### config.mk
export PLATFORM = ihp-sg13g2
export DESIGN_NAME = exec_ctrl
export DESIGN_NICKNAME = d
export VERILOG_FILES = /design/src/rtl/exec_ctrl.sv
export SDC_FILE = /design/constraint.sdc
export NUM_CORES = 1
export LEC_CHECK = 0
export ABC_AREA = 1
export BUFFER_PORTS_ARGS = -buffer_cell sg13g2_buf_2
export CAP_MARGIN = 25
export CORE_MARGIN = 22
export CORE_UTILIZATION = 58
export CTS_CLUSTER_SIZE = 5
export DETAILED_ROUTE_END_ITERATION = 8
export PLACE_DENSITY = 0.93
export SETUP_SLACK_MARGIN = 0.02
export SYNTH_ARGS = -nofsm -noshare
export SYNTH_HDL_FRONTEND = slang
export SYNTH_SLANG_ARGS = --single-unit
### constraint.sdc
create_clock -name clk -period 6.1 [get_ports clk]
set_clock_uncertainty 0.1 [all_clocks]
set_input_delay 0.61 -clock clk [delete_from_list [all_inputs] [get_ports clk]]
set_output_delay 0.61 -clock clk [all_outputs]
set_load 0.005 [all_outputs]
### src/rtl/exec_ctrl.sv
// Execute-stage sequencing controller: ID/EX handoff, FPU wait with timeout,
// load-use bubble, branch/jump-miss flush and MEM backpressure hold.
//
// state      | meaning
// -----------+-------------------------------------------------------
// S_EMPTY    | no instruction in exec
// S_ALU      | single-cycle op in exec, result presented to MEM
// S_FPU_WAIT | FPU op running, waiting for ex_fin or timeout
// S_DONE     | FPU result presented to MEM
module exec_ctrl #(
  parameter int FPU_TIMEOUT = 64,
  parameter int RW          = 6
) (
  input  logic          clk,
  input  logic          rstn,
  input  logic          id_valid,
  output logic          id_ready,
  input  logic          id_is_fpu,
  input  logic [RW-1:0] id_rs0,
  input  logic [RW-1:0] id_rs1,
  input  logic          id_use_rs0,
  input  logic          id_use_rs1,
  output logic          ex_load,
  output logic          fpu_start,
  input  logic          ex_fin,
  input  logic [RW-1:0] ex_rd,
  input  logic          ex_regwrite,
  input  logic          ex_memread,
  input  logic          ex_branchjump_miss,
  output logic          out_valid,
  input  logic          out_ready,
  output logic          flush,
  output logic          fpu_timeout_err,
  output logic [31:0]   stall_cycles
);

  localparam logic [1:0] S_EMPTY    = 2'd0;
  localparam logic [1:0] S_ALU      = 2'd1;
  localparam logic [1:0] S_FPU_WAIT = 2'd2;
  localparam logic [1:0] S_DONE     = 2'd3;

  localparam int             CW       = $clog2(FPU_TIMEOUT + 1);
  localparam logic [CW-1:0]  CNT_LAST = CW'(FPU_TIMEOUT - 1);

  logic [1:0]    state, state_nxt;
  logic [CW-1:0] wait_cnt, wait_cnt_inc;
  logic          ld_pend;
  logic [RW-1:0] ld_rd;
  logic          presenting, hazard, can_issue, accept, timeout_hit;

  assign presenting   = (state == S_ALU) || (state == S_DONE);
  assign wait_cnt_inc = wait_cnt + CW'(1);

  // ld_pend only lives for the cycle right after a load completes
  assign hazard = ld_pend &&
                  ((id_use_rs0 && (id_rs0 == ld_rd)) ||
                   (id_use_rs1 && (id_rs1 == ld_rd)));

  assign flush       = presenting && out_ready && ex_branchjump_miss;
  assign can_issue   = id_valid && !hazard && !flush;
  assign out_valid   = presenting;
  assign ex_load     = id_ready;
  assign accept      = id_valid && id_ready;
  assign timeout_hit = (state == S_FPU_WAIT) && !ex_fin && (wait_cnt_inc == CNT_LAST);

  always_comb begin
    state_nxt = state;
    id_ready  = 1'b0;
    case (state)
      S_EMPTY: begin
        id_ready = can_issue;
        if (can_issue) state_nxt = id_is_fpu ? S_FPU_WAIT : S_ALU;
      end
      S_ALU, S_DONE: begin
        if (flush) begin
          state_nxt = S_EMPTY;
        end else if (out_ready) begin
          id_ready  = can_issue;
          state_nxt = can_issue ? (id_is_fpu ? S_FPU_WAIT : S_ALU) : S_EMPTY;
        end
      end
      S_FPU_WAIT: begin
        if (ex_fin || timeout_hit) state_nxt = S_DONE;
      end
      default: state_nxt = S_EMPTY;
    endcase
  end

  always_ff @(posedge clk or negedge rstn) begin
    if (!rstn) begin
      state           <= S_EMPTY;
      wait_cnt        <= '0;
      ld_pend         <= 1'b0;
      ld_rd           <= '0;
      fpu_start       <= 1'b0;
      fpu_timeout_err <= 1'b0;
      stall_cycles    <= '0;
    end else begin
      state     <= state_nxt;
      fpu_start <= accept && id_is_fpu;
      ld_pend   <= out_valid && out_ready && ex_memread && ex_regwrite && (ex_rd != '0);
      ld_rd     <= ex_rd;
      if (accept)
        wait_cnt <= '0;
      else if (state == S_FPU_WAIT)
        wait_cnt <= wait_cnt_inc;
      if (timeout_hit)
        fpu_timeout_err <= 1'b1;
      if (id_valid && !id_ready && (stall_cycles != 32'hFFFF_FFFF))
        stall_cycles <= stall_cycles + 32'd1;
    end
  end

endmodule
# Yosys cells after proc, flatten, opt, wreduce, memory -nomap -nowiden
# Index checks and enable logic that the tools add are counted.
# word_totals
in_bits	29
register_bits	50
mem_bits_ro	0
wordCells	59
mem_count	0
mem_bits_rw	0
latch_bits	0
out_inout_bits	38
# classes
addsub	2
div_mod_pow	0
shift	0
order_cmp	0
mul	0
n_bitwise	0
mux	12
n_reduce_logical	28
n_eq_ne	10
# ops
operator	count
$add 32x1->32 const B	1
$ne 32x32->1 const B	1
$logic_and 1x1->1	16
$mux 7	2
$eq 6x6->1	2
$mux 2	6
$add 7x1->7 const B	1
$eq 7x6->1 const B	1
$pmux 2 s3	1
$reduce_bool 6->1	1
$eq 2x2->1 const B	2
$logic_not 1->1	4
$logic_or 1x1->1	3
$ne 3x3->1 const B	1
$reduce_and 3->1	1
$eq 2x1->1 const B	1
$logic_not 2->1	1
$mux 1	2
$ne 2x1->1 const B	1
$ne 2x2->1 const B	1
$pmux 1 s2	1
$reduce_bool 2->1	1
$reduce_or 2->1	1

# Logic depth before layout (Yosys ltp)
# Gate-level depths: netlist of run 1.
# depth
word_depth	13
mapped_depth	16
depth_no_buf	16

# Worst setup path before layout of run 1
# OpenSTA, ideal clock, no wires.
# synth_timing
kind	input-to-reg
from	input port id_rs0[5]
to	register stall_cycles[13]
t_required_ns	5.873
slack_ns	3.817
n_path_buf	1
setup_ns	0.127
arrival_ns	2.056
cell_stages	14
path_cell_list	xor2_1 -> nor4_1 -> nand2b_1 -> nand2_1 -> a21oi_1 -> nand2_1 -> or2_1 -> nor2_1 -> nor2_1 -> inv_1 -> nor2_2 -> buf_4 -> nand3_1 -> o21ai_1
# synth_via
elab_chain_cells	13
# synth_rtl
item	line_no	rtl
from (decl)	19	input logic [RW-1:0] id_rs0,
$eq 6x6->1 (*)	56	((id_use_rs0 && (id_rs0 == ld_rd)) ||
$logic_and 1x1->1 (*)	56	
$logic_or 1x1->1 (*)	56	
$logic_and 1x1->1 (*)	55	assign hazard = ld_pend &&
$logic_not 1->1 (*)	60	assign can_issue = id_valid && !hazard && !flush;
$logic_and 1x1->1 (*) (2 in series)	60	
$mux 1	77	end else if (out_ready) begin
$mux 1	75	if (flush) begin
$pmux 1 s2 (*)	69	case (state)
net ex_load	23	output logic ex_load,
$logic_not 1->1 (*)	109	if (id_valid && !id_ready && (stall_cycles != 32'hFFFF_FFFF))
$logic_and 1x1->1 (*) (2 in series)	109	
to (signal assigned)	110	stall_cycles <= stall_cycles + 32'd1;
to (decl)	34	output logic [31:0] stall_cycles
# Mark *: on every way through the listed nets, which the timed path passes. The rest lies on a longest branch.
# A chain may end at the register's enable or synchronous reset.

# Worst setup path after layout of run 1
# layout_timing
from	register stall_cycles[1]
to	register stall_cycles[21]
# layout_via
elab_chain_cells	2
word_cells_on_any_way	3
# layout_rtl
item
parallel branches: the longest is 2 deep, another holds $add 32x1->32
# Parallel ways; which one is timed is not known.

==> results of run 1 <==
-- metal layers --
metal | share of wire, % | track usage [%]
Metal2 | 53 | 18.8
Metal3 | 44 | 10.8
Metal4 | 2.7 | 0
Metal5 | 0 | 0
-- metrics by stage --
step	instance area (um^2)	utilization [%]
2_1_floorplan	4620	-
3_3_place_gp	5270	68.2
3_5_place_dp	5270	68.2
4_1_cts	5430	70.3
5_1_grt	5430	70.3
6_report	5430	70.3
-- sequential cells by signal (all words and copies together) (netlist names) --
signal           cells
fpu_timeout_err      1
wait_cnt             7
ld_rd                6
state                2
fpu_start            1
stall_cycles        32
ld_pend              1
-- power groups by stage --
| stage | Clock (mW) | Sequential (mW) | Combinational [mW] |
|---|---|---|---|
| floorplan | 0 | 0.558 | 0.0952 |
| global placement | 0 | 0.562 | 0.165 |
| detailed placement | 0 | 0.565 | 0.173 |
| CTS | 0.132 | 0.559 | 0.175 |
| global route | 0.142 | 0.565 | 0.193 |
| finish | 0.128 | 0.558 | 0.174 |
-- cell families after synthesis --
kind of cell / share of synthesized area (%)
xor+xnor: 6.59
simple gates: 25.4
compound gates: 8.20
buf+inv: 6.87
flops: 53.0
-- how the worst max path moves through the flow --
| stage | from | endpoint | depth (start not counted) |
|---|---|---|---|
| finish | stall_cycles[1]$_DFFE_PN0P_ | stall_cycles[21]$_DFFE_PN0P_ | 14 |
| global placement | stall_cycles[0]$_DFFE_PN0P_ | stall_cycles[25]$_DFFE_PN0P_ | 14 |
| global route | stall_cycles[1]$_DFFE_PN0P_ | stall_cycles[28]$_DFFE_PN0P_ | 14 |
| CTS | stall_cycles[1]$_DFFE_PN0P_ | stall_cycles[21]$_DFFE_PN0P_ | 14 |
| detailed placement | stall_cycles[0]$_DFFE_PN0P_ | stall_cycles[28]$_DFFE_PN0P_ | 14 |
| floorplan | id_rs0[5] | stall_cycles[13]$_DFFE_PN0P_ | 14 |
-- layout make-up --
| class | instances | area, um^2 |
|---|---|---|
| Sequential cell | 50 | 2450 |
| Fill cell | 352 | 2290 |
| Multi-Input combinational cell | 194 | 1860 |
| Timing Repair Buffer | 79 | 693 |
| Inverter | 49 | 267 |
| Clock buffer | 9 | 131 |
| Clock inverter | 6 | 32.7 |
-- critical path, delay by kind of cell (launching register included) --
kind,cells,cell delay (ns)
simple gates,11,1.86
buf+inv,2,0.31
compound gates,1,0.11
flops,1,0.23
-- cell usage in the layout, fill, tap and decap left out --
cell,netlist,layout
sg13g2_a21oi_1,9,9
sg13g2_a221oi_1,2,2
sg13g2_a22oi_1,3,3
sg13g2_and2_1,2,2
sg13g2_and3_1,1,1
sg13g2_buf_1,1,13
sg13g2_buf_2,0,66
sg13g2_buf_4,3,9
sg13g2_dfrbpq_1,50,50
sg13g2_inv_1,49,55
sg13g2_nand2_1,37,37
sg13g2_nand2_2,1,1
sg13g2_nand2b_1,8,8
sg13g2_nand3_1,27,27
sg13g2_nand3b_1,2,2
sg13g2_nand4_1,10,10
sg13g2_nor2_1,19,19
sg13g2_nor2_2,1,1
sg13g2_nor2b_1,3,3
sg13g2_nor3_1,14,14
sg13g2_nor3_2,4,4
sg13g2_nor4_1,3,3
sg13g2_o21ai_1,26,26
sg13g2_or2_1,1,1
sg13g2_xnor2_1,15,15
sg13g2_xor2_1,6,6
==> results list, run 1 <==
- Result of the run: finished clean
- Total global-route track usage: 7.15%
- In this run the most critical hold path is launched from fpu_timeout_err$_DFFE_PN0P_.
- Required time of the worst setup path: 6.10 ns
- Net switching is 23.9% of the power.
- Summed over all nets, wire length on Metal3 after detailed routing comes to 3990 um.
* Buffer type at the clock tree root: sg13g2_buf_4
* Wire length the detailed router placed on Metal2: ~5000 um
- Count of inserted antenna diode cells: 0
* CP peak stage delay: 0.26 ns
* Reg-to-Reg End: stall_cycles[21]$_DFFE_PN0P_
* Count of unresolved DRC violations after routing: 0
- Global placement routability congestion: 0.538
- After detailed routing, the total wire length is 9110 um.
* Post-CTS setup repair buffer count: 0
- Clock tree synthesis found a total of 50 sinks.
- Share of the synthesized area in the top cell type: 53.0%
* Max-slew violation count: 0
- Once placement completed, the tool counted placed cells totaling about 370.
- The number of global-route vias before repair was roughly 2,200.
- From synthesis to final layout, the design area changed by 17.4%.
- Ports placed on the boundary: 67
- Along the worst hold path, the cell count comes to 1.
- Counting every net in the synthesized netlist gives 326.
- In this run the power density over the cells is 158 nW/um^2.
- Share of the clock period used by the worst path: 44.9%
* Clock latency on the worst-skew pair: ~0.23 ns
- Post-CTS Hold Fix Bufs: 0
- The routed layout has between 2,000 and 2,500 vias.
* Port bufs: 66
* Slowest CP cell: sg13g2_nand4_1
* Final critical delay including setup and external delays: 2.74 ns
- The finished layout holds 387 standard cells, fillers aside.
* Die Footprint: 17,800 um^2
* Net switching power: roughly 0.21 mW
- IR analysis of the VDD net gives a maximum drop of 1.34 mV.
- Distinct cells, synth: 25
* Fmax: between 300 and 400 MHz
- In the post-route analysis, the smallest setup slack over all paths is about 3.4 ns.
- Across the run, the number of max-cap violations was 0.
* Via count normalized by instance count: 5.89
* Number of cells on the worst reg-to-reg path: 14
* Relative contribution of the clock network to total power: 14.8%
- Tightest slew margin relative to the limit: 88.5%
- The critical path goes through nand3_1, nor3_2, nand4_1, nor3_2, nand4_1, nor3_1, nand4_1, nor3_2, nand2_2, nor3_2, nor2_2, buf_1, buf_1, o21ai_1.
- The worst register-to-register path begins at stall_cycles[1]$_DFFE_PN0P_.
- Static leakage power: 173 nW
- Number of buffers inserted during clock tree synthesis: 9
* Setup total negative slack: 0 ns
- Antenna Nets Post-Route: 0
- Most used flip-flop cell after synthesis: sg13g2_dfrbpq_1
* Detailed-routed wire length on Metal4: 247 um
- Hold timing on the final database bottoms out at a slack of between 0.15 and 0.2 ns.
* Synth Instances: 297
* Syn_area_per_cell: 15.6 um^2
* CP Capture Type: register
* Critical Path Most Common Cell: sg13g2_nor3_2
- At the worst endpoint, the arrival time is ~2.7 ns.
* Max Buffers Root-to-Sink: 2
* R2r setup slk: roughly 3.4 ns
- STA classifies the critical path startpoint as a register.
- After synthesis the netlist holds a flip-flop and latch count of 50.
- Overflow after GRT: 0
* Fraction of power consumed by sequential logic: 64.9%
* Synthesized area: between 4000 and 5000 um^2
- Timing analysis after detailed placement gives a worst setup slack of 3.41 ns.
- Setup violations remaining at the end of the flow were counted as 0.
* Core region area: just under 8000 um^2
* Fraction of power consumed by combinational cells: between 20% and 30%
- Dividing the detail-routed wire length by the instance count gives 23.5 um.
- Count of synthesis-stage warnings from yosys: 1
- Width of the chip: about 130 um
- At the pin with the least slew margin, the transition time is 0.289 ns.
- Critical Setup Path Class: register to register
* Unrepaired setup endpoints after global routing: false
- The initial utilization of the core area, before any placement, comes to 59.9%.
- Initial antenna violation count: 0
- Final hold violation count: 0
- Of all cell types, the one taking the most synthesized area is sg13g2_dfrbpq_1.
- The first global-routing pass estimated between 10,000 and 15,000 um of wire.
* Nets@finish: 412
- DR iter-0 viols: between 90 and 100
- Synth area leaders: sg13g2_dfrbpq_1, sg13g2_nand2_1, sg13g2_inv_1, sg13g2_nand3_1, sg13g2_o21ai_1
- Vertical extent of the die: 133 um
* Cell Rows: 23
- Total Power: 0.860 mW
- The commonest cells after synthesis are sg13g2_dfrbpq_1, sg13g2_inv_1, sg13g2_nand2_1, sg13g2_nand3_1, sg13g2_o21ai_1.
- The most common cell in the synthesized netlist is sg13g2_dfrbpq_1.
- Number of cells upsized or downsized after cts: 0
* 1st-pass router iterations: 4
* Level count of the clock H-tree: 3
* Class of the tightest hold or removal check: register to register
- The share of the Yosys chip area taken by registers is 53.0%.
- Tap cells: 0
* Clock tree from TritonCTS: built
- Largest driver fanout on the critical path: 8
* Hold path endpoint: fpu_timeout_err$_DFFE_PN0P_
- Cell internal power was estimated by the tool at 0.655 mW.
- Max-fanout violation count: 0
- Fraction of layout cells with a size suffix above 1: 20.9%
- HPWL after detailed placement: between 7000 and 8000 um
- Clock-pin slew was measured on the worst setup and hold paths at 0.05 ns.
* Largest net degree at the start of global routing: 9
Note: power is estimated with default switching activity, not from simulation.
==> run 2: changes to the inputs <==
Settings changed: CORE_UTILIZATION 58 to 54, PLACE_DENSITY 0.93 to 0.88.
Clock period 6.1 ns to 2.7 ns, I/O delays scaled along.
==> run 2 against run 1 <==
Net effect: register-to-register slack got worse by 3.1 ns; wire length is 2.6% lower; largest power group unchanged; flip-flop and latch count stayed put; critical endpoint is now stall_cycles[29]$_DFFE_PN0P_; critical path depth fell by 1; global-route usage shrank 0.51 points; combinational power is 120% higher; setup slack worse by 3.1 ns; core utilization shrank 5.0 points; non-clock buffer count up 4.
==> results list, run 2 (synthesized netlist as in run 1, its figures left out) <==
- Post-place instance area: 5280 um^2 (was 5270 um^2)
- Biggest regs: stall_cycles (32), wait_cnt (7), ld_rd (6) (unchanged).
* Final core utilization: 65.4% (was 70.3%)
- The logic depth of the worst register-to-register path is 13 (was 14).
- Width of the chip: 137 um (was 133 um)
- The largest fanout on the critical path came to 5 (was 8).
- The final instance area came to 5460 um^2 (was 5430 um^2).
- Critical Setup Path Class: register to register (unchanged)
- The sink count of the clock tree was 50 (unchanged).
- The setup slack after layout is 0.290 ns (was 3.36 ns).
- Slowest CP cell: sg13g2_dfrbpq_1 (was sg13g2_nand4_1)
- The routed wire length came to 8860 um (was 9110 um).
* DR iter-0 viols: 149 (was 97)
* Clock input transition at the sequential cells of the worst setup and hold paths: 0.05 ns (about the same)
- Initial Util: 55.3% (was 59.9%)
* Number of global-route vias before repair: 2,204 (was 2,205)
* Area overhead of the layout relative to synthesis: 18.2% (was 17.4%)
- The placed instance count is 374 (was 372).
- Unrepaired setup endpoints after global routing: false (unchanged).
- The power consumption came to 1.93 mW (was 0.860 mW).
- The depth of the CTS H-tree is 3 (unchanged).
- Critical path, cell by cell: nand2_1, nor3_1, nand4_1, nor3_1, nand4_1, nor3_1, nand4_1, nor3_1, nand4_1, nor3_2, nand2_1, nor2b_1, a21oi_1 (was nand3_1, nor3_2, nand4_1, nor3_2, nand4_1, nor3_1, nand4_1, nor3_2, nand2_2, nor3_2, nor2_2, buf_1, buf_1, o21ai_1).
- Most common cell after layout, fill and taps aside: sg13g2_buf_2 (unchanged)
- Overflow after GRT: 0 (unchanged)
* Final-layout fill cell count: 426 (was 352)
* Tightest slew margin relative to the limit: 87.5% (was 88.5%)
* Setup violation total in the final timing report: 0 (unchanged)
- The post-place setup slack was 0.282 ns (was 3.41 ns).
- Final critical delay including setup and external delays: 2.41 ns (was 2.74 ns)
- The largest stage delay on the critical path is 0.24 ns (was 0.26 ns).
- Max-slew violation count: 0 (unchanged)
- The number of antenna violations at the first check in global routing is 0 (unchanged).
* Buffer type at the clock tree root: sg13g2_buf_4 (unchanged)
- Number of buffers inserted during clock tree synthesis: 9 (unchanged)
- Class of the tightest hold or removal check: primary input to register (was register to register)
- Core region area: 8360 um^2 (was 7720 um^2)
* Static leakage power: 209 nW (was 173 nW)
- The worst-case hold path end point is ld_rd[1]$_DFF_PN0_ (was fpu_timeout_err$_DFFE_PN0P_).
- The power density over cell area came to 353 nW/um^2 (was 158 nW/um^2).
* Reg-to-Reg End: stall_cycles[29]$_DFFE_PN0P_ (was stall_cycles[21]$_DFFE_PN0P_)
- Most used cells in the layout excluding fill and tap cells: sg13g2_buf_2, sg13g2_inv_1, sg13g2_dfrbpq_1 (unchanged)
* Fmax: 415 MHz (was 365 MHz)
- The critical path startpoint category is a register (unchanged).
- The clock latency of the later-clocked register in the worst-skew pair was 0.23 ns (about the same).
- The final instance count without filler cells is 391 (was 387).
- The length of the first detailed-routing pass in iterations is 4 (unchanged).
* Share of the clock period used by the worst path: 89.3% (was 44.9%)
- Largest net degree at the start of global routing: 9 (unchanged)
- Post-CTS Hold Fix Bufs: 0 (unchanged)
* Via count normalized by instance count: 5.75 (was 5.89)
- Result of the run: finished clean (unchanged).
* Max Buffers Root-to-Sink: 2 (unchanged)
- Flip-flop count of the largest register after layout: 32 (unchanged)
- Antenna Nets Post-Route: 0 (unchanged)
* HPWL after detailed placement: 7290 um (was 7490 um)
- Max_cap viols: 0 (unchanged)
* CP Capture Type: register (unchanged)
- The final worst hold slack came to 0.0342 ns (was 0.189 ns).
- Source of the worst hold timing path: ex_rd[1] (was fpu_timeout_err$_DFFE_PN0P_)
* Global placement routability congestion: 0.504 (was 0.538)
- The worst path required time is 2.72 ns (was 6.10 ns).
* Cell Rows: 24 (was 23)
- The DRC violations left was 0 (unchanged).
- The height of the die came to 137 um (was 133 um).
- Startpoint of the worst-slack reg-to-reg timing path: stall_cycles[0]$_DFFE_PN0P_ (was stall_cycles[1]$_DFFE_PN0P_)
- Die Footprint: 18,600 um^2 (was 17,800 um^2)
* Total global-route track usage: 6.65% (was 7.15%)
- Routed vias: 2,247 (was 2,278)
* R2r setup slk: 0.29 ns (was 3.36 ns)
- The proportion of layout cells with a drive suffix above 1 came to 21.0% (was 20.9%).
- Setup total negative slack: 0 ns (unchanged)
* Worst endpoint data arrival time: 2.42 ns (was 2.74 ns)
- The count of boundary I/O pins came to 67 (unchanged).
* Final hold violation count: 0 (unchanged)
- The number of nets in the layout came to 416 (was 412).
- The clock tree from TritonCTS is built (unchanged).
* Register containing the most flip-flops in the final layout: stall_cycles (unchanged)
- Worst-margin pin slew: 0.314 ns (was 0.289 ns)
- The number of instances on the worst hold path is 1 (unchanged).
- The antenna diode instance count is 0 (unchanged).
- The max-fanout violation count is 0 (unchanged).
- Average routed wire per standard cell: 22.7 um (was 23.5 um)
- Peak supply drop: 1.75 mV (was 1.34 mV)
- The first-pass GRT wire length came to 13,500 um (was 14,300 um).
- Port bufs: 66 (unchanged)
- The well-tap cell count came to 0 (unchanged).
## run 2: layout make-up
class                           count  area, um^2  share of cell area [%]
Clock inverter                      6        32.7                   0.598
Timing Repair Buffer               83         722                    13.2
Inverter                           49         267                    4.88
Sequential cell                    50        2450                    44.8
Clock buffer                        9         131                    2.39
Multi-Input combinational cell    194        1860                    34.1
## run 2: routing by layer
| layer | GRT usage (%) | routed length [um] |
|---|---|---|
| Metal5 | 0 | 0 |
| Metal4 | 0.0521 | 306 |
| Metal3 | 10.1 | 3960 |
| Metal2 | 17.3 | 4600 |
## run 2: worst max path at each step
| stage | cells after the start | slack (ns) | start | end |
|---|---|---|---|---|
| CTS | 14 | 0.25 | stall_cycles[0]$_DFFE_PN0P_ | stall_cycles[9]$_DFFE_PN0P_ |
| finish | 13 | 0.29 | stall_cycles[0]$_DFFE_PN0P_ | stall_cycles[29]$_DFFE_PN0P_ |
| detailed placement | 14 | 0.28 | stall_cycles[0]$_DFFE_PN0P_ | stall_cycles[9]$_DFFE_PN0P_ |
| global route | 13 | 0.03 | stall_cycles[0]$_DFFE_PN0P_ | stall_cycles[29]$_DFFE_PN0P_ |
| floorplan | 13 | 0.51 | stall_cycles[0]$_DFFE_PN0P_ | stall_cycles[0]$_DFFE_PN0P_ |
| global placement | 14 | 0.39 | stall_cycles[0]$_DFFE_PN0P_ | stall_cycles[9]$_DFFE_PN0P_ |
## run 2: worst max-delay path, delay by kind of cell (launching register included)
kind / cells / cell delay [ns]
and+or+nand+nor: 12 / 1.91
DFF: 1 / 0.24
AOI/OAI and AO/OA: 1 / 0.05
## run 2: repair_timing
action                     4_1_cts  5_1_grt
setup endpoints to repair        0        5
gates resized for setup          0        1
setup buffers                    0        2
## run 2: report_power, final
| group | switching [mW] | total, mW | internal [mW] |
|---|---|---|---|
| clock network | 0.154 | 0.283 | 0.129 |
| logic | 0.219 | 0.386 | 0.167 |
| registers | 0.0796 | 1.26 | 1.18 |
